This design was run with modified .lib files in place of the original ASAP7 PDK's. Gate delays, capacitances and power were changed (see the excerpt below), so these are not the results of the original ASAP7. The PDK's .lef, .gds and wire RC files are unchanged.

### src/rtl/snn_frame_ctrl.sv
// snn_frame_ctrl: unpacks a bit-packed UART frame into the input RAM, runs the SNN core, and sends the digit as ASCII.
// Optional core watchdog: define SNN_TIMEOUT_EN.
module snn_frame_ctrl #(
   parameter int NUM_BITS    = 784,
   parameter int TIMEOUT_CYC = 65535
) (
   input  logic       clk,
   input  logic       rst_n,
   input  logic       rx_rdy,
   input  logic [7:0] rx_data,
   output logic       ram_we,
   output logic [9:0] ram_addr,
   output logic       ram_d,
   input  logic [9:0] core_addr,
   output logic       core_start,
   input  logic       core_done,
   input  logic [3:0] core_digit,
   input  logic       tx_rdy,
   output logic       tx_start,
   output logic [7:0] tx_data,
   output logic [3:0] digit,
   output logic       busy,
   output logic       ovr,
   output logic       err
);
   typedef enum logic [2:0] {IDLE, UNPACK, LOAD, START, WAIT_DONE, TX} state_t;
   localparam logic [9:0] LAST = 10'(NUM_BITS - 1);
   if (NUM_BITS % 8 != 0 || NUM_BITS > 1024 || TIMEOUT_CYC < 1 || TIMEOUT_CYC > 65535) begin : g_bad_cfg
      $error("snn_frame_ctrl: invalid NUM_BITS or TIMEOUT_CYC");
   end
   state_t     state_q, state_d;
   logic [7:0] shift_q, shift_d, hold_q, hold_d, tx_data_q, tx_data_d;
   logic [9:0] cnt_q, cnt_d;
   logic [3:0] digit_q, digit_d;
   logic       hold_full_q, hold_full_d, ovr_q, ovr_d, tmo;
`ifdef SNN_TIMEOUT_EN
   logic [15:0] tmo_q;
   logic        err_q;
   assign tmo = (state_q == WAIT_DONE) && (tmo_q == 16'(TIMEOUT_CYC));
   always_ff @(posedge clk or negedge rst_n) begin
      if (!rst_n) begin
         tmo_q <= '0;
         err_q <= 1'b0;
      end else begin
         tmo_q <= (state_q == WAIT_DONE) ? tmo_q + 16'd1 : '0;
         err_q <= (state_q == IDLE && rx_rdy) ? 1'b0 : err_q | (tmo & ~core_done);
      end
   end
   assign err = err_q;
`else
   assign tmo = 1'b0;
   assign err = 1'b0;
`endif
   always_comb begin
      state_d     = state_q;
      shift_d     = shift_q;
      hold_d      = hold_q;
      hold_full_d = hold_full_q;
      cnt_d       = cnt_q;
      digit_d     = digit_q;
      tx_data_d   = tx_data_q;
      ovr_d       = ovr_q | (rx_rdy & (state_q == START || state_q == WAIT_DONE || state_q == TX));
      ram_we      = 1'b0;
      ram_d       = 1'b0;
      ram_addr    = cnt_q;
      core_start  = 1'b0;
      tx_start    = 1'b0;
      case (state_q)
         IDLE: if (rx_rdy) begin
            shift_d = rx_data;
            ovr_d   = 1'b0;
            state_d = UNPACK;
         end
         UNPACK: begin
            ram_we  = 1'b1;
            ram_d   = shift_q[0];
            shift_d = {1'b0, shift_q[7:1]};
            cnt_d   = cnt_q + 10'd1;
            if (cnt_q[2:0] != 3'd7) begin
               if (rx_rdy && hold_full_q) ovr_d = 1'b1;
               else if (rx_rdy) begin
                  hold_d      = rx_data;
                  hold_full_d = 1'b1;
               end
            end else if (cnt_q == LAST) begin
               // a byte still pending past the frame end has nowhere to go
               ovr_d       = ovr_q | hold_full_q | rx_rdy;
               hold_full_d = 1'b0;
               state_d     = START;
            end else if (hold_full_q) begin
               shift_d     = hold_q;
               hold_d      = rx_data;
               hold_full_d = rx_rdy;
            end else if (rx_rdy) shift_d = rx_data;
            else state_d = LOAD;
         end
         LOAD: if (rx_rdy) begin
            shift_d = rx_data;
            state_d = UNPACK;
         end
         START: begin
            core_start = 1'b1;
            state_d    = WAIT_DONE;
         end
         WAIT_DONE: begin
            ram_addr = core_addr;
            if (core_done) begin
               digit_d = core_digit;
               state_d = TX;
            end else if (tmo) begin
               digit_d = 4'hF;
               state_d = TX;
            end
         end
         TX: if (tx_rdy) begin
            tx_start  = 1'b1;
            tx_data_d = 8'h30 + {4'h0, digit_q};
            cnt_d     = '0;
            state_d   = IDLE;
         end
         default: state_d = IDLE;
      endcase
   end
   always_ff @(posedge clk or negedge rst_n) begin
      if (!rst_n) begin
         state_q     <= IDLE;
         shift_q     <= '0;
         hold_q      <= '0;
         hold_full_q <= 1'b0;
         cnt_q       <= '0;
         digit_q     <= '0;
         tx_data_q   <= '0;
         ovr_q       <= 1'b0;
      end else begin
         state_q     <= state_d;
         shift_q     <= shift_d;
         hold_q      <= hold_d;
         hold_full_q <= hold_full_d;
         cnt_q       <= cnt_d;
         digit_q     <= digit_d;
         tx_data_q   <= tx_data_d;
         ovr_q       <= ovr_d;
      end
   end
   assign digit   = digit_q;
   assign tx_data = tx_data_q;
   assign ovr     = ovr_q;
   assign busy    = state_q != IDLE;
endmodule

### config.mk
export PLATFORM = asap7
export DESIGN_NAME = snn_frame_ctrl
export DESIGN_NICKNAME = d
export VERILOG_FILES = /design/src/rtl/snn_frame_ctrl.sv
export SDC_FILE = /design/constraint.sdc
export NUM_CORES = 1
export LEC_CHECK = 0
export ABC_AREA = 1
export BUFFER_PORTS_ARGS = -buffer_cell BUFx4_ASAP7_75t_R
export CAP_MARGIN = 20
export CORE_MARGIN = 1
export CORE_UTILIZATION = 50
export CORNER = WC
export DETAILED_ROUTE_END_ITERATION = 8
export HOLD_SLACK_MARGIN = 10.0
export PLACE_DENSITY = 0.76
export RECOVER_POWER = 100
export SLEW_MARGIN = 20
export SYNTH_ARGS = -nofsm -noshare
export SYNTH_HDL_FRONTEND = slang
export SYNTH_SLANG_ARGS = --single-unit
export TNS_END_PERCENT = 20
export WC_NLDM_LIB_FILES = /design/modified/asap7sc7p5t_AO_RVT_SS_nldm_211120.lib /design/modified/asap7sc7p5t_INVBUF_RVT_SS_nldm_220122.lib /design/modified/asap7sc7p5t_OA_RVT_SS_nldm_211120.lib /design/modified/asap7sc7p5t_SIMPLE_RVT_SS_nldm_211120.lib /design/modified/asap7sc7p5t_SEQ_RVT_SS_nldm_220123.lib
### constraint.sdc
# times in ps, capacitances in fF
create_clock -name clk -period 830 [get_ports clk]
set_clock_uncertainty 10 [all_clocks]
set_input_delay 41.5 -clock clk [delete_from_list [all_inputs] [get_ports clk]]
set_output_delay 41.5 -clock clk [all_outputs]
set_load 2 [all_outputs]
### asap7_excerpts/config.mk
# Excerpt of asap7/config.mk
# A value set with ?= is a default, which the design's own settings replace.
export DONT_USE_CELLS          = *x1p*_ASAP7* *xp*_ASAP7*
export DONT_USE_CELLS          += SDF* ICG*
export MIN_ROUTING_LAYER       ?= M2
export MIN_CLK_ROUTING_LAYER   ?= M4
export MAX_ROUTING_LAYER       ?= M7
### asap7_excerpts/tech.lef
# Excerpt of asap7/lef/asap7_tech_1x_201209.lef
LAYER M2
  TYPE ROUTING ;
  DIRECTION HORIZONTAL ;
  WIDTH 0.018 ;
  PITCH 0.045 0.036 ;
END M2
LAYER M3
  TYPE ROUTING ;
  DIRECTION VERTICAL ;
  PITCH 0.036 ;
  WIDTH 0.018 ;
END M3
LAYER M4
  TYPE ROUTING ;
  DIRECTION HORIZONTAL ;
  PITCH 0.048 ;
  WIDTH 0.024 ;
END M4
LAYER M5
  TYPE ROUTING ;
  DIRECTION VERTICAL ;
  PITCH 0.048 ;
  WIDTH 0.024 ;
END M5
LAYER M6
  TYPE ROUTING ;
  DIRECTION HORIZONTAL ;
  PITCH 0.064 ;
  WIDTH 0.032 ;
END M6
LAYER M7
  TYPE ROUTING ;
  DIRECTION VERTICAL ;
  PITCH 0.064 ;
  WIDTH 0.032 ;
  TYPE ROUTING ;
  DIRECTION VERTICAL ;
END M7
# Excerpt of asap7/lef/asap7sc7p5t_28_R_1x_220121a.lef
SITE asap7sc7p5t
  CLASS CORE ;
  SIZE 0.054 BY 0.270 ;
END asap7sc7p5t
### asap7_excerpts/setRC.tcl
# Excerpt of asap7/setRC.tcl
# Resistance in kohm and capacitance in fF, per um of wire. Final timing uses extracted values instead.
set_layer_rc -layer M2 -resistance 4.62311E-02 -capacitance 1.84542E-01
set_layer_rc -layer M3 -resistance 3.63251E-02 -capacitance 1.53955E-01
set_layer_rc -layer M4 -resistance 2.03083E-02 -capacitance 1.89434E-01
set_layer_rc -layer M5 -resistance 1.93005E-02 -capacitance 1.71593E-01
set_layer_rc -layer M6 -resistance 1.18619E-02 -capacitance 1.76146E-01
set_layer_rc -layer M7 -resistance 1.25311E-02 -capacitance 1.47030E-01
set_wire_rc -signal -resistance 3.23151E-02 -capacitance 1.73323E-01
set_wire_rc -clock -resistance 5.13971E-02 -capacitance 1.44549E-01
### asap7_excerpts/modified/cells.lib
/* Modified .lib (not the original ASAP7 values) */
/* An excerpt, not the whole library; the values are the modified ones that the flow read. It holds,
   for a selection of cell families, the type with the most instances after synthesis (run 1). Some
   cells of the worst setup path after synthesis (run 1) are included. Some of that path's arcs have
   their delay table, with only the index points near the path's slews and loads. Where several
   tables fit an arc's edges, the slowest sets its delay; tables that set no delay on this path are
   left out. Further tables are examples, with their first few index points only. Units and nominal
   conditions, the same in each file, are given once. Everything else is left out. */
/* /design/modified/asap7sc7p5t_AO_RVT_SS_nldm_211120.lib (modified) */
library (asap7sc7p5t_AO_RVT_SS_nldm_211120) {
  delay_model : table_lookup;
  capacitive_load_unit (1,ff);
  leakage_power_unit : "1pW";
  time_unit : "1ps";
  voltage_unit : "1V";
  nom_voltage : 0.63;
  lu_table_template (delay_template_7x7_x1) {
    variable_1 : input_net_transition;
    variable_2 : total_output_net_capacitance;
  }
  power_lut_template (power_template_7x7_x1) {
    variable_1 : input_transition_time;
    variable_2 : total_output_net_capacitance;
  }
  cell (AO21x1_ASAP7_75t_R) {
    area : 0.08748;
    leakage_power () {
      value : 3063.49;
    }
    pin (Y) {
      direction : output;
      function : "(A1 * A2) + (B)";
      internal_power () {
        related_pin : "B";
        when : "(!A1 * !A2)";
        rise_power (power_template_7x7_x1) {
          index_1 ("5, 10");
          index_2 ("0.72, 1.44, 2.88");
          values ( \
            "0.0520175, 0.0537239, 0.055028", \
            "0.0505107, 0.0522831, 0.0537105" \
          );
        }
      }
    }
    pin (A1) {
      direction : input;
      capacitance : 0.519651;
    }
    pin (A2) {
      direction : input;
      capacitance : 0.533535;
    }
    pin (B) {
      direction : input;
      capacitance : 0.534432;
    }
  }
  cell (AOI21x1_ASAP7_75t_R) {
    area : 0.11664;
    pin (Y) {
      direction : output;
      function : "(!A1 * !B) + (!A2 * !B)";
      timing () {
        related_pin : "A2";
        timing_sense : negative_unate;
        timing_type : combinational;
        cell_rise (delay_template_7x7_x1) {
          index_1 ("20, 40, 80");
          index_2 ("0.72, 1.44");
          values ( \
            "17.5046, 21.8028", \
            "21.2432, 26.2234", \
            "26.3027, 32.5118" \
          );
        }
      }
    }
    pin (A1) {
      direction : input;
      capacitance : 1.03974;
    }
    pin (A2) {
      direction : input;
      capacitance : 0.894206;
    }
    pin (B) {
      direction : input;
      capacitance : 1.07701;
    }
  }
}
/* /design/modified/asap7sc7p5t_INVBUF_RVT_SS_nldm_220122.lib (modified) */
library (asap7sc7p5t_INVBUF_RVT_SS_nldm_211120) {
  lu_table_template (delay_template_7x7_x1) {
    variable_1 : input_net_transition;
    variable_2 : total_output_net_capacitance;
  }
  cell (BUFx2_ASAP7_75t_R) {
    area : 0.0729;
    leakage_power () {
      value : 2602.54;
    }
    pin (Y) {
      direction : output;
      function : "A";
    }
    pin (A) {
      direction : input;
      capacitance : 0.57741;
    }
  }
  cell (BUFx3_ASAP7_75t_R) {
    area : 0.08748;
    pin (Y) {
      direction : output;
      function : "A";
      timing () {
        related_pin : "A";
        timing_sense : positive_unate;
        timing_type : combinational;
        cell_fall (delay_template_7x7_x1) {
          index_1 ("10, 20");
          index_2 ("5.76, 11.52");
          values ( \
            "46.451, 59.5411", \
            "51.2608, 64.3617" \
          );
        }
      }
    }
    pin (A) {
      direction : input;
      capacitance : 0.669986;
    }
  }
  cell (INVx1_ASAP7_75t_R) {
    area : 0.04374;
    leakage_power () {
      value : 1124.38;
    }
    pin (Y) {
      direction : output;
      function : "!A";
      timing () {
        related_pin : "A";
        timing_sense : negative_unate;
        timing_type : combinational;
        cell_rise (delay_template_7x7_x1) {
          index_1 ("5, 10, 20");
          index_2 ("0.72, 1.44");
          values ( \
            "12.122, 17.8404", \
            "14.2807, 20.0386", \
            "18.5562, 24.4351" \
          );
        }
      }
    }
    pin (A) {
      direction : input;
      capacitance : 0.659793;
    }
  }
}
/* /design/modified/asap7sc7p5t_OA_RVT_SS_nldm_211120.lib (modified) */
library (asap7sc7p5t_OA_RVT_SS_nldm_211120) {
  lu_table_template (delay_template_7x7_x1) {
    variable_1 : input_net_transition;
    variable_2 : total_output_net_capacitance;
  }
  cell (OA21x2_ASAP7_75t_R) {
    area : 0.10206;
    leakage_power () {
      value : 3119.6;
    }
    pin (Y) {
      direction : output;
      function : "(A1 * B) + (A2 * B)";
    }
    pin (A1) {
      direction : input;
      capacitance : 0.600216;
    }
    pin (A2) {
      direction : input;
      capacitance : 0.635221;
    }
    pin (B) {
      direction : input;
      capacitance : 0.621981;
    }
  }
  cell (OAI21x1_ASAP7_75t_R) {
    area : 0.11664;
    pin (Y) {
      direction : output;
      function : "(!A1 * !A2) + (!B)";
      timing () {
        related_pin : "B";
        timing_sense : negative_unate;
        timing_type : combinational;
        when : "(!A1 * A2)";
        cell_fall (delay_template_7x7_x1) {
          index_1 ("40, 80");
          index_2 ("0.72, 1.44");
          values ( \
            "25.2761, 30.4602", \
            "33.1833, 40.3943" \
          );
        }
      }
    }
    pin (A1) {
      direction : input;
      capacitance : 1.20304;
    }
    pin (A2) {
      direction : input;
      capacitance : 1.02301;
    }
    pin (B) {
      direction : input;
      capacitance : 1.36605;
    }
  }
}
/* /design/modified/asap7sc7p5t_SIMPLE_RVT_SS_nldm_211120.lib (modified) */
library (asap7sc7p5t_SIMPLE_RVT_SS_nldm_211120) {
  lu_table_template (delay_template_7x7_x1) {
    variable_1 : input_net_transition;
    variable_2 : total_output_net_capacitance;
  }
  power_lut_template (power_template_7x7_x1) {
    variable_1 : input_transition_time;
    variable_2 : total_output_net_capacitance;
  }
  cell (AND3x1_ASAP7_75t_R) {
    area : 0.08748;
    leakage_power () {
      value : 2095.84;
    }
    pin (Y) {
      direction : output;
      function : "(A * B * C)";
      timing () {
        related_pin : "A";
        timing_sense : positive_unate;
        timing_type : combinational;
        cell_rise (delay_template_7x7_x1) {
          index_1 ("20, 40, 80");
          index_2 ("1.44, 2.88");
          values ( \
            "35.9164, 44.6167", \
            "40.8819, 49.5753", \
            "48.6757, 57.6182" \
          );
        }
      }
    }
    pin (A) {
      direction : input;
      capacitance : 0.609021;
    }
    pin (B) {
      direction : input;
      capacitance : 0.567358;
    }
    pin (C) {
      direction : input;
      capacitance : 0.566481;
    }
  }
  cell (NAND2x1_ASAP7_75t_R) {
    area : 0.08748;
    leakage_power () {
      value : 1733.83;
    }
    pin (Y) {
      direction : output;
      function : "(!A) + (!B)";
      timing () {
        related_pin : "B";
        timing_sense : negative_unate;
        timing_type : combinational;
        cell_fall (delay_template_7x7_x1) {
          index_1 ("10, 20, 40, 80");
          index_2 ("2.88, 5.76");
          values ( \
            "16.4198, 26.6712", \
            "19.1749, 29.4247", \
            "24.7794, 35.2607", \
            "32.7534, 45.8909" \
          );
        }
      }
      internal_power () {
        related_pin : "B";
        rise_power (power_template_7x7_x1) {
          index_1 ("5, 10");
          index_2 ("0.72, 1.44, 2.88");
          values ( \
            "0.106835, 0.110177, 0.112608", \
            "0.102448, 0.106632, 0.10953" \
          );
        }
      }
    }
    pin (A) {
      direction : input;
      capacitance : 1.17462;
    }
    pin (B) {
      direction : input;
      capacitance : 1.17404;
    }
  }
  cell (NOR2x1_ASAP7_75t_R) {
    area : 0.08748;
    leakage_power () {
      value : 2082.9;
    }
    pin (Y) {
      direction : output;
      function : "(!A * !B)";
    }
    pin (A) {
      direction : input;
      capacitance : 0.930803;
    }
    pin (B) {
      direction : input;
      capacitance : 0.946097;
    }
  }
  cell (NOR2x2_ASAP7_75t_R) {
    area : 0.1458;
    pin (Y) {
      direction : output;
      function : "(!A * !B)";
      timing () {
        related_pin : "A";
        timing_sense : negative_unate;
        timing_type : combinational;
        cell_rise (delay_template_7x7_x1) {
          index_1 ("80, 160");
          index_2 ("5.76, 11.52");
          values ( \
            "50.5729, 73.2996", \
            "62.1129, 90.1166" \
          );
        }
      }
    }
    pin (A) {
      direction : input;
      capacitance : 1.79203;
    }
    pin (B) {
      direction : input;
      capacitance : 1.90795;
    }
  }
  cell (OR3x1_ASAP7_75t_R) {
    area : 0.08748;
    leakage_power () {
      value : 1550.24;
    }
    pin (Y) {
      direction : output;
      function : "(A) + (B) + (C)";
      timing () {
        related_pin : "A";
        timing_sense : positive_unate;
        timing_type : combinational;
        cell_rise (delay_template_7x7_x1) {
          index_1 ("5, 10, 20");
          index_2 ("0.72, 1.44");
          values ( \
            "20.4058, 25.5754", \
            "22.2558, 27.4507", \
            "25.945, 31.1124" \
          );
        }
      }
    }
    pin (A) {
      direction : input;
      capacitance : 0.571146;
    }
    pin (B) {
      direction : input;
      capacitance : 0.531339;
    }
    pin (C) {
      direction : input;
      capacitance : 0.531881;
    }
  }
  cell (TIEHIx1_ASAP7_75t_R) {
    area : 0.04374;
    leakage_power () {
      value : 1.81692;
    }
    pin (H) {
      direction : output;
      function : "1";
    }
  }
}
/* /design/modified/asap7sc7p5t_SEQ_RVT_SS_nldm_220123.lib (modified) */
library (asap7sc7p5t_SEQ_RVT_SS_nldm_220123) {
  lu_table_template (delay_template_7x7) {
    variable_1 : input_net_transition;
    variable_2 : total_output_net_capacitance;
  }
  power_lut_template (passive_power_template_7x1) {
    variable_1 : input_transition_time;
  }
  cell (DFFASRHQNx1_ASAP7_75t_R) {
    area : 0.37908;
    leakage_power () {
      value : 6407.02;
    }
    pin (QN) {
      direction : output;
      function : "IQN";
      timing () {
        related_pin : "CLK";
        timing_sense : non_unate;
        timing_type : rising_edge;
        cell_fall (delay_template_7x7) {
          index_1 ("5, 10");
          index_2 ("2.88, 5.76");
          values ( \
            "114.283, 136.888", \
            "116.325, 138.915" \
          );
        }
      }
    }
    pin (CLK) {
      direction : input;
      capacitance : 0.598895;
      internal_power () {
        when : "(!D * !RESETN * !SETN * !QN)";
        rise_power (passive_power_template_7x1) {
          index_1 ("5, 10");
          values ( \
            "0.2059, 0.204375" \
          );
        }
      }
    }
    pin (D) {
      direction : input;
      capacitance : 0.728379;
    }
    pin (RESETN) {
      direction : input;
      capacitance : 0.971554;
    }
    pin (SETN) {
      direction : input;
      capacitance : 1.41645;
    }
    ff (IQN,IQNN) {
      clear : "!SETN";
      clocked_on : "CLK";
      next_state : "!D";
      preset : "!RESETN";
    }
  }
}
# results with the modified .lib
Use of the excerpt's cells after synthesis (run 1)
{"cell": "DFFASRHQNx1", "n": 40, "total_area_um2": 15.163}
{"cell": "INVx1", "n": 39, "total_area_um2": 1.706}
{"cell": "NAND2x1", "n": 34, "total_area_um2": 2.974}
{"cell": "AO21x1", "n": 31, "total_area_um2": 2.712}
{"cell": "AND3x1", "n": 29, "total_area_um2": 2.537}
{"cell": "AOI21x1", "n": 21, "total_area_um2": 2.449}
{"cell": "BUFx2", "n": 13, "total_area_um2": 0.948}
{"cell": "NOR2x1", "n": 12, "total_area_um2": 1.050}
{"cell": "OA21x2", "n": 11, "total_area_um2": 1.123}
{"cell": "OAI21x1", "n": 7, "total_area_um2": 0.816}
{"cell": "OR3x1", "n": 4, "total_area_um2": 0.350}
{"cell": "BUFx3", "n": 3, "total_area_um2": 0.262}
{"cell": "NOR2x2", "n": 1, "total_area_um2": 0.146}
{"cell": "TIEHIx1", "n": 1, "total_area_um2": 0.044}
{"cell": "types not in the excerpt (17)", "n": 58, "total_area_um2": 6.780}
{"cell": "total", "n": 304, "total_area_um2": 39.060}

Cell delays on the worst setup path before layout (run 1)
OpenSTA, ideal clock, no wires.
{"block": "synth_launch", "path_kind": "flip-flop to flip-flop", "launch_clock_arrival_ps": 0.0}
{"cell": "DFFASRHQNx1", "pins": "CLK to QN", "edge_in_out": "rise to fall", "input_slew_ps": 0.0, "fanout": 5, "output_load_fF": 5.62, "arc_delay_ps": 133.8, "t_out_ps": 133.8}
{"cell": "NOR2x2", "pins": "A to Y", "edge_in_out": "fall to rise", "input_slew_ps": 94.3, "fanout": 10, "output_load_fF": 6.09, "arc_delay_ps": 54.0, "t_out_ps": 187.8}
{"cell": "AND3x1", "pins": "A to Y", "edge_in_out": "rise to rise", "input_slew_ps": 70.3, "fanout": 2, "output_load_fF": 1.78, "arc_delay_ps": 48.9, "t_out_ps": 236.7}
{"cell": "NAND2x1", "pins": "B to Y", "edge_in_out": "rise to fall", "input_slew_ps": 30.5, "fanout": 6, "output_load_fF": 3.61, "arc_delay_ps": 24.7, "t_out_ps": 261.4}
{"cell": "AND2x2", "pins": "B to Y", "edge_in_out": "fall to fall", "input_slew_ps": 32.9, "fanout": 1, "output_load_fF": 0.67, "arc_delay_ps": 30.5, "t_out_ps": 291.9}
{"cell": "BUFx3", "pins": "A to Y", "edge_in_out": "fall to fall", "input_slew_ps": 10.1, "fanout": 10, "output_load_fF": 9.31, "arc_delay_ps": 54.5, "t_out_ps": 346.4}
{"cell": "AOI21x1", "pins": "A2 to Y", "edge_in_out": "fall to rise", "input_slew_ps": 49.4, "fanout": 1, "output_load_fF": 1.36, "arc_delay_ps": 27.2, "t_out_ps": 373.6}
{"cell": "OAI21x1", "pins": "B to Y", "edge_in_out": "rise to fall", "input_slew_ps": 41.6, "fanout": 1, "output_load_fF": 0.89, "arc_delay_ps": 26.8, "t_out_ps": 400.4}
{"cell": "AOI21x1", "pins": "A2 to Y", "edge_in_out": "fall to rise", "input_slew_ps": 29.9, "fanout": 1, "output_load_fF": 0.73, "arc_delay_ps": 19.4, "t_out_ps": 419.8}
{"block": "synth_path_end", "t_arrival_ps": 419.8, "t_required_ps": 779.3, "setup_slack_ps": 359.4}

# results with the modified .lib
==> run summary, run 1 <==
The run finished, with violations left. The final reports fail on max-slew violations. The largest individual stage delay along the critical path comes from the cell DFFASRHQNx1_ASAP7_75t_R. The switching share of power is 0.513. The cell repeated most along the worst path was NAND2x1_ASAP7_75t_R. Leakage power: 770 nW. The tools report the worst path required time as 916 ps.

Category of the worst setup path capture point: a flop. The clock passes through at most 2 buffers. The proportion of netlist area held by the largest area contributor is 0.388, and the total die area is 117 µm². The internal power consumption is 127 µW.

Walking the worst path, the cells encountered are AND2x4, NAND2x1, INVx4, AND2x2, NAND2x1, OA21x2. In this run the core area contains 32 standard-cell rows. The gate count after technology mapping was 304. For flop-to-flop paths, the worst setup slack is 97 ps. At the later pin of the worst-skew pair, clock insertion delay measures 123 ps. The smallest clock period supported by the final layout is computed as 733 ps.

After detailed routing, the wire length on M2 is 293 µm. The worst setup path is launched from a flop. The worst register-to-register path begins at state_q[1]$_DFFE_PN0P_. The number of buffers created by CTS came out at 5.

The first global-routing pass estimated 1.42 mm of wire. The run gives 3076 as the via count of the first global-routing pass. The net count of the finished layout is 457, and the proportion of layout cells with a drive suffix above 1 is 0.348. The library cells used most frequently in the layout, excluding fill and tap cells, are 52 x BUFx4_ASAP7_75t_R, 50 x BUFx2_ASAP7_75t_R, 40 x INVx1_ASAP7_75t_R, 40 x DFFASRHQNx1_ASAP7_75t_R, 40 x TIEHIx1_ASAP7_75t_R.

The vias per cell is 6.30, and the number of design rule violations left after detail routing is 0. The tools report the initial core utilization as 0.514. Sorting the synthesized cells by area gives the leading types as DFFASRHQNx1_ASAP7_75t_R 39%, NAND2x1_ASAP7_75t_R 7.6%, AO21x1_ASAP7_75t_R 6.9%. Across the run, the number of max-cap violations was 0.

56 I/O pins were placed. Setup repair after global routing left no endpoint under its margin. TritonCTS sink count: 40. STA puts the critical path data arrival time at 819 ps. On the final layout, the worst hold slack is 14.7 ps. The routed design uses 457 µm of M3 wire. The global-route usage over all layers came out at 0.0903.

The ratio of total power to cell area was 5260 nW/µm²; the layout overhead on the synthesized area was 27.8%. Timing would allow up to 1.36 GHz. The run gives 0.582 as the share of total power in combinational logic.

The number of cells on the worst reg-to-reg path is 6. The number of buffer cells added on primary ports works out to 52. After floorplanning, the core was sized to cover 76.0 µm². From left edge to right edge, the die measures 10.8 µm. In the final layout, the multi-input gates occupy 19.7 µm². The tools report the clock tree root buffer cell as BUFx2_ASAP7_75t_R. The biggest area contributor in the post-synthesis netlist is DFFASRHQNx1_ASAP7_75t_R. IR analysis of the VDD net gives a maximum drop of 1.36 mV.

The reported net switching power was 134 µW; the remaining antenna violation count after routing was 0. The netlist uses 31 different library cells. Wire segments on M4 add up to 69 µm in the final route. The post-synthesis sequential area ratio is 0.388, and the area taken by flip-flops and latches is 15.2 µm². CTS built an H-tree with a depth of 2.

The tools report the number of warning messages in the yosys log as 1. The sequential share of power is 0.327, and the number of cells in the design after placement is 442. The initial detailed-routing violation count was 70; the maximum fanout along the worst path was 28.

A synthesized cell averages 0.128 µm². The class of the most critical hold timing path was in -> reg. Dividing the detail-routed wire length by the instance count gives 1.71 µm. In this run the most critical hold path is launched from rx_data[2]. The logs give 0 for the number of endpoints with negative hold slack in the final report and 582 µm for the sum of net half-perimeters after detailed placement. Entering global routing, the biggest net connects 41 pins.

The share of the cycle needed by the critical path after routing works out to 0.884. The first detailed-routing pass took 3 iterations. The endpoint identified for the worst register-to-register timing path is hold_q[6]$_DFFE_PN0P_.

For the sum of negative setup slack, the log shows 0 ps. Clock-pin slew was measured on the worst setup and hold paths at 103 ps. The global placer's final weighted congestion is 0.552. TritonCTS built the clock tree. For the worst slew margin relative to its limit, the log shows -0.425. The share of flip-flops with an asynchronous set or reset after synthesis was 1.00.

Excluding fillers, the count of instances in the completed layout stands at 495. The number of max-slew violations in the final report was 69. The path with the worst hold slack has its endpoint at shift_q[2]$_DFFE_PN0P_.

The leading register cell type out of synthesis is DFFASRHQNx1_ASAP7_75t_R. The transition time of the tightest slew-check pin works out to 456 ps. The worst path setup slack after routing is 96.6 ps. Leaving out fill and tap cells, the most frequent cell in the layout is BUFx4_ASAP7_75t_R. The critical path is of the reg -> reg type.

The filler cells instantiated in the layout total 424. The longest individual stage delay on the worst path is 182 ps, and the antenna cell count is 0. The count of final setup violators is 0, and the cell area after synthesis is 39.1 µm². Clock network fraction of design power: 0.091. Measured along the y axis, the die boundary spans 10.8 µm. Overall routed net length: 844 µm. The synthesized flop and latch total is 40. The run gives 3119 as the total vias in the final route.

Along the worst hold path, the cell count comes to 6. Overflow left after global routing: 0. At the placement stage, the worst setup path has a slack of 262 ps.
==> state kept, by name (all words and copies together) (netlist names) <==
register     flops
ovr              1
state_q          3
tx_data          5
hold_full_q      1
shift_q          8
digit            4
hold_q           8
cnt_q           10
==> cell usage after synthesis (2+ instances only) <==
| cell type | number |
|---|---|
| NAND2x2_ASAP7_75t_R | 2 |
| AND2x4_ASAP7_75t_R | 3 |
| NAND2x1_ASAP7_75t_R | 34 |
| AO32x1_ASAP7_75t_R | 4 |
| AND3x1_ASAP7_75t_R | 29 |
| OR3x1_ASAP7_75t_R | 4 |
| AOI221x1_ASAP7_75t_R | 8 |
| BUFx3_ASAP7_75t_R | 3 |
| INVx1_ASAP7_75t_R | 39 |
| AOI21x1_ASAP7_75t_R | 21 |
| AO21x1_ASAP7_75t_R | 31 |
| DFFASRHQNx1_ASAP7_75t_R | 40 |
| OA21x2_ASAP7_75t_R | 11 |
| AND2x2_ASAP7_75t_R | 24 |
| BUFx2_ASAP7_75t_R | 13 |
| NOR2x1_ASAP7_75t_R | 12 |
| BUFx6f_ASAP7_75t_R | 2 |
| INVx2_ASAP7_75t_R | 4 |
| AND4x1_ASAP7_75t_R | 2 |
| OAI21x1_ASAP7_75t_R | 7 |
==> worst max-delay path by stage <==
stage	startpoint	to	slack (ps)	cells past startpoint
2_1_floorplan	cnt_q[0]$_DFFE_PN0P_	shift_q[4]$_DFFE_PN0P_	359	8
3_3_place_gp	state_q[1]$_DFFE_PN0P_	ram_addr[0]	272	6
3_5_place_dp	state_q[1]$_DFFE_PN0P_	ram_addr[0]	262	6
4_1_cts	state_q[1]$_DFFE_PN0P_	ram_addr[0]	100	6
5_1_grt	state_q[1]$_DFFE_PN0P_	ram_addr[0]	72	6
6_report	state_q[1]$_DFFE_PN0P_	hold_q[6]$_DFFE_PN0P_	97	6
==> timing repair <==
item                      4_1_cts  5_1_grt
hold endpoints to repair       74        3
hold buffers                   42        3
setup buffers                   0        0
==> worst max-delay path: cells and delay by family (launching register included) <==
family	cells	cell delay [ps]
buf+inv	1	74
simple gates	4	353
compound gates	1	78
flops	1	182
==> stage by stage <==
step	util	power (mW)	cell area, µm²
finish	0.656	0.262	49.9
global route	0.656	0.274	49.9
CTS	0.658	0.264	50.1
detailed placement	0.608	0.235	46.3
global placement	0.608	0.233	46.3
floorplan	-	0.210	40.9
==> cell families after synthesis <==
kind of cell | share of synthesized area
buffers and inverters | 0.0989
other | 0.00224
flip-flops | 0.388
AND/OR/NAND/NOR | 0.262
AO/OA/AOI/OAI | 0.248
==> area by class of cell <==
cell class	instances	area share
well taps	64	0.0374
tie cells	43	0.0377
inverters	45	0.0415
repair buffers	97	0.172
multi-input cells	198	0.395
clock inverters	3	0.00526
clock buffers	5	0.00730
flip-flops and latches	40	0.304
==> power groups by stage <==
| stage | sequential, mW | combinational [mW] | clock (mW) |
|---|---|---|---|
| finish | 0.0857 | 0.153 | 0.0240 |
| floorplan | 0.0816 | 0.128 | 0 |
| global placement | 0.0867 | 0.146 | 0 |
| detailed placement | 0.0869 | 0.148 | 0 |
| global route | 0.0869 | 0.161 | 0.0257 |
| CTS | 0.0858 | 0.153 | 0.0242 |
==> metal layers <==
layer / vias up / part of all wire / GRT usage
M1: 1205 / - / -
M2: 1698 / 0.35 / 0.187
M3: 185 / 0.54 / 0.203
M4: 31 / 0.082 / 0.0234
M5: 0 / 0.028 / 0.0222
M6: 0 / 0 / 0
M7: - / 0 / 0
No activity file was read; power rests on OpenSTA's default activity.
==> inputs of run 2 (changes only) <==
==> constraint.sdc (replaced) <==
# times in ps, capacitances in fF
create_clock -name clk -period 830 [get_ports clk]
set_clock_uncertainty 10 [all_clocks]
set_input_delay 166 -clock clk [delete_from_list [all_inputs] [get_ports clk]]
set_output_delay 166 -clock clk [all_outputs]
set_load 2 [all_outputs]
# results with the modified .lib
==> run summary, run 2 (synthesized netlist as in run 1, its figures left out) <==
The initial core utilization was 0.514 (unchanged); the total vias in the final route was 2877 (-7.8%). The tools report the worst slew margin relative to its limit as 0.323 (+0.747). For the number of H-tree branching levels, the log shows 2 (unchanged). The critical path is of the reg -> out type. The pin count of the biggest net entering global routing was 41 (unchanged).

Ratio of total power to cell area: 5440 nW/µm² (+3.5%). TritonCTS sink count: 40 (unchanged). Setup repair after global routing left no endpoint under its margin.

The class of the most critical hold timing path was in -> async. The die height was 10.8 µm (unchanged); the count of max-cap constraint violations was 0 (unchanged). The logs give 0 (-100%) for the number of max-slew violations in the final report and 117 µm² (unchanged) for the total die area.

The floorplan row count was 32 (unchanged); the first-pass GRT wire length was 1.26 mm (-12%). The tools report the top achievable clock speed as 1.26 GHz (-7.9%). The register with the most flip-flops in the final layout is cnt_q. The worst reg-to-reg path cell count came out at 7 (+1). The sum of net half-perimeters after detailed placement was 558 µm (-4.2%); the overflow left after global routing was 0 (unchanged). The via count of the first global-routing pass came out at 2813 (-8.6%). The post-layout minimum cycle time works out to 796 ps (+63.0 ps). For the number of design rule violations left after detail routing, the log shows 0 (unchanged).

The logs give 2 (unchanged) for the buffer levels on the longest clock path and 37.7 ps (+23.0 ps) for the final hold slack. The average wire per cell in the routed design came out at 1.65 µm (-3.2%). The worst setup path is captured at a primary output. The worst setup path is launched from a flop. The run gives 74 µm (+7.2%) as the amount of wire on M4 after detailed routing. The sum of negative setup slack was 0 ps (unchanged); the floorplan die width was 10.8 µm (unchanged). Number of buffers created by CTS: 5 (unchanged). Compared with the post-synthesis result, the final layout area differs by 20.3%. The tools report the global placer's final weighted congestion as 0.544 (-1.4%). In the final layout, the registers with the most flip-flops are cnt_q x10, hold_q x8, shift_q x8. The area of the placeable core is 76.0 µm² (unchanged).

TritonCTS built the clock tree. The run gives 0.0793 (-0.0110) as the global-route usage over all layers. The transition time of the tightest slew-check pin is 217 ps (-239 ps). The critical path data arrival time is 620 ps (-199 ps), and the clock slew seen by the registers of the worst setup and hold paths is 105 ps (+2 ps). The tools report the count of final setup violators as 0 (unchanged).

The internal reg-to-reg setup slack came out at 172 ps (+75 ps). Worst path setup slack after routing: 33.6 ps (-63.0 ps). The flow ran to the end, and the final reports show no timing, DRC or antenna violations. The amount of wire on M3 after detailed routing is 376 µm (-18%), and the share of the cycle needed by the critical path after routing is 0.960 (+0.0759).

The tools report the leakage power as 715 nW (-7.0%). First-pass iteration count of the detailed router: 2 (-1). The total routed wire length on the M2 layer came out at 275 µm (-6.1%). The initial detailed-routing violation count was 67 (-4.3%). Peak ir drop on the vdd network: 1.41 mV (+3.4%). The logs give 133 ps (-129 ps) for the pre-CTS setup slack and 0 (unchanged) for the remaining antenna violation count after routing. Proportion of layout cells with a drive suffix above 1: 0.282 (-0.0660).

The number of buffer cells added on primary ports came out at 52 (unchanged). The library cells used most frequently in the layout, excluding fill and tap cells, are 51 x BUFx4_ASAP7_75t_R, 40 x INVx1_ASAP7_75t_R, 40 x DFFASRHQNx1_ASAP7_75t_R, 40 x TIEHIx1_ASAP7_75t_R, 35 x NAND2x1_ASAP7_75t_R. The most common cell after layout, fill and taps aside is BUFx4_ASAP7_75t_R.

The maximum fanout along the worst path is 17 (-39%). The number of flip-flops under the largest register name is 10 (unchanged). The clock tree root buffer cell was BUFx2_ASAP7_75t_R. The net count of the finished layout was 416 (-9.0%); the insertion delay of the later-clocked pin in the worst-skew pair was 126 ps (+2 ps).

The tools report the number of top-level design ports as 56 (unchanged). The tools report the number of endpoints with negative hold slack in the final report as 0 (unchanged). For the worst path required time, the log shows 654 ps (-262 ps). The logs give 0 (unchanged) for the antenna cell count and 749 µm (-11%) for the overall routed net length. The vias per cell is 6.34 (+0.57%).
[run 2: worst paths after layout]
path	end	start
worst max-delay path	ram_addr[0]	state_q[0]$_DFFE_PN0P_
worst min-delay path	cnt_q[9]$_DFFE_PN0P_	rst_n
worst max register to register	hold_q[1]$_DFFE_PN0P_	state_q[1]$_DFFE_PN0P_
worst min register to register	tx_data[4]$_DFFE_PN0P_	tx_data[4]$_DFFE_PN0P_
max in group asynchronous	hold_q[0]$_DFFE_PN0P_	rst_n
min in group clk	digit[2]$_DFFE_PN0P_	core_done
[run 2: final cells by class]
class | count | area, µm²
multi-input cells | 198 | 19.8
fillers | 432 | 29.1
flip-flops and latches | 40 | 15.2
tie cells | 43 | 1.88
well taps | 64 | 1.87
clock buffers | 5 | 0.365
inverters | 45 | 2.10
repair buffers | 56 | 5.57
clock inverters | 3 | 0.262
[run 2: through the flow]
stage               cell area, µm²  utilization  instances  power [mW]
global route                  47.0        0.618        454       0.268
floorplan                     40.9            -        345       0.210
CTS                           47.0        0.618        451       0.258
global placement              46.3        0.608        442       0.233
detailed placement            46.3        0.608        442       0.234
finish                        47.0        0.618        454       0.256
[run 2: timing repair]
action	4_1_cts	5_1_grt
resized for setup	0	2
pin swaps	0	0
setup buffers	1	0
hold buffers	0	1
hold endpoints to repair	0	2
endpoints found under the setup margin	1	8
[run 2: layer usage]
layer,track usage,share of wire
M2,0.170,0.37
M3,0.166,0.50
M4,0.0281,0.099
M5,0.0219,0.029
M6,0,0
M7,0,0
[run 2: power by group]
| part | switching (mW) | internal, mW |
|---|---|---|
| sequential | 0.0165 | 0.0675 |
| clock | 0.0201 | 0.00377 |
| combinational | 0.0953 | 0.0516 |
[run 2: critical path, cell delays in order, from the launching register on]
cell                     delay, ps
DFFASRHQNx1_ASAP7_75t_R        133
INVx2_ASAP7_75t_R               47
OR3x1_ASAP7_75t_R              111
INVx4_ASAP7_75t_R               75
NOR2x1_ASAP7_75t_R              32
AO21x1_ASAP7_75t_R              36
BUFx4_ASAP7_75t_R               55
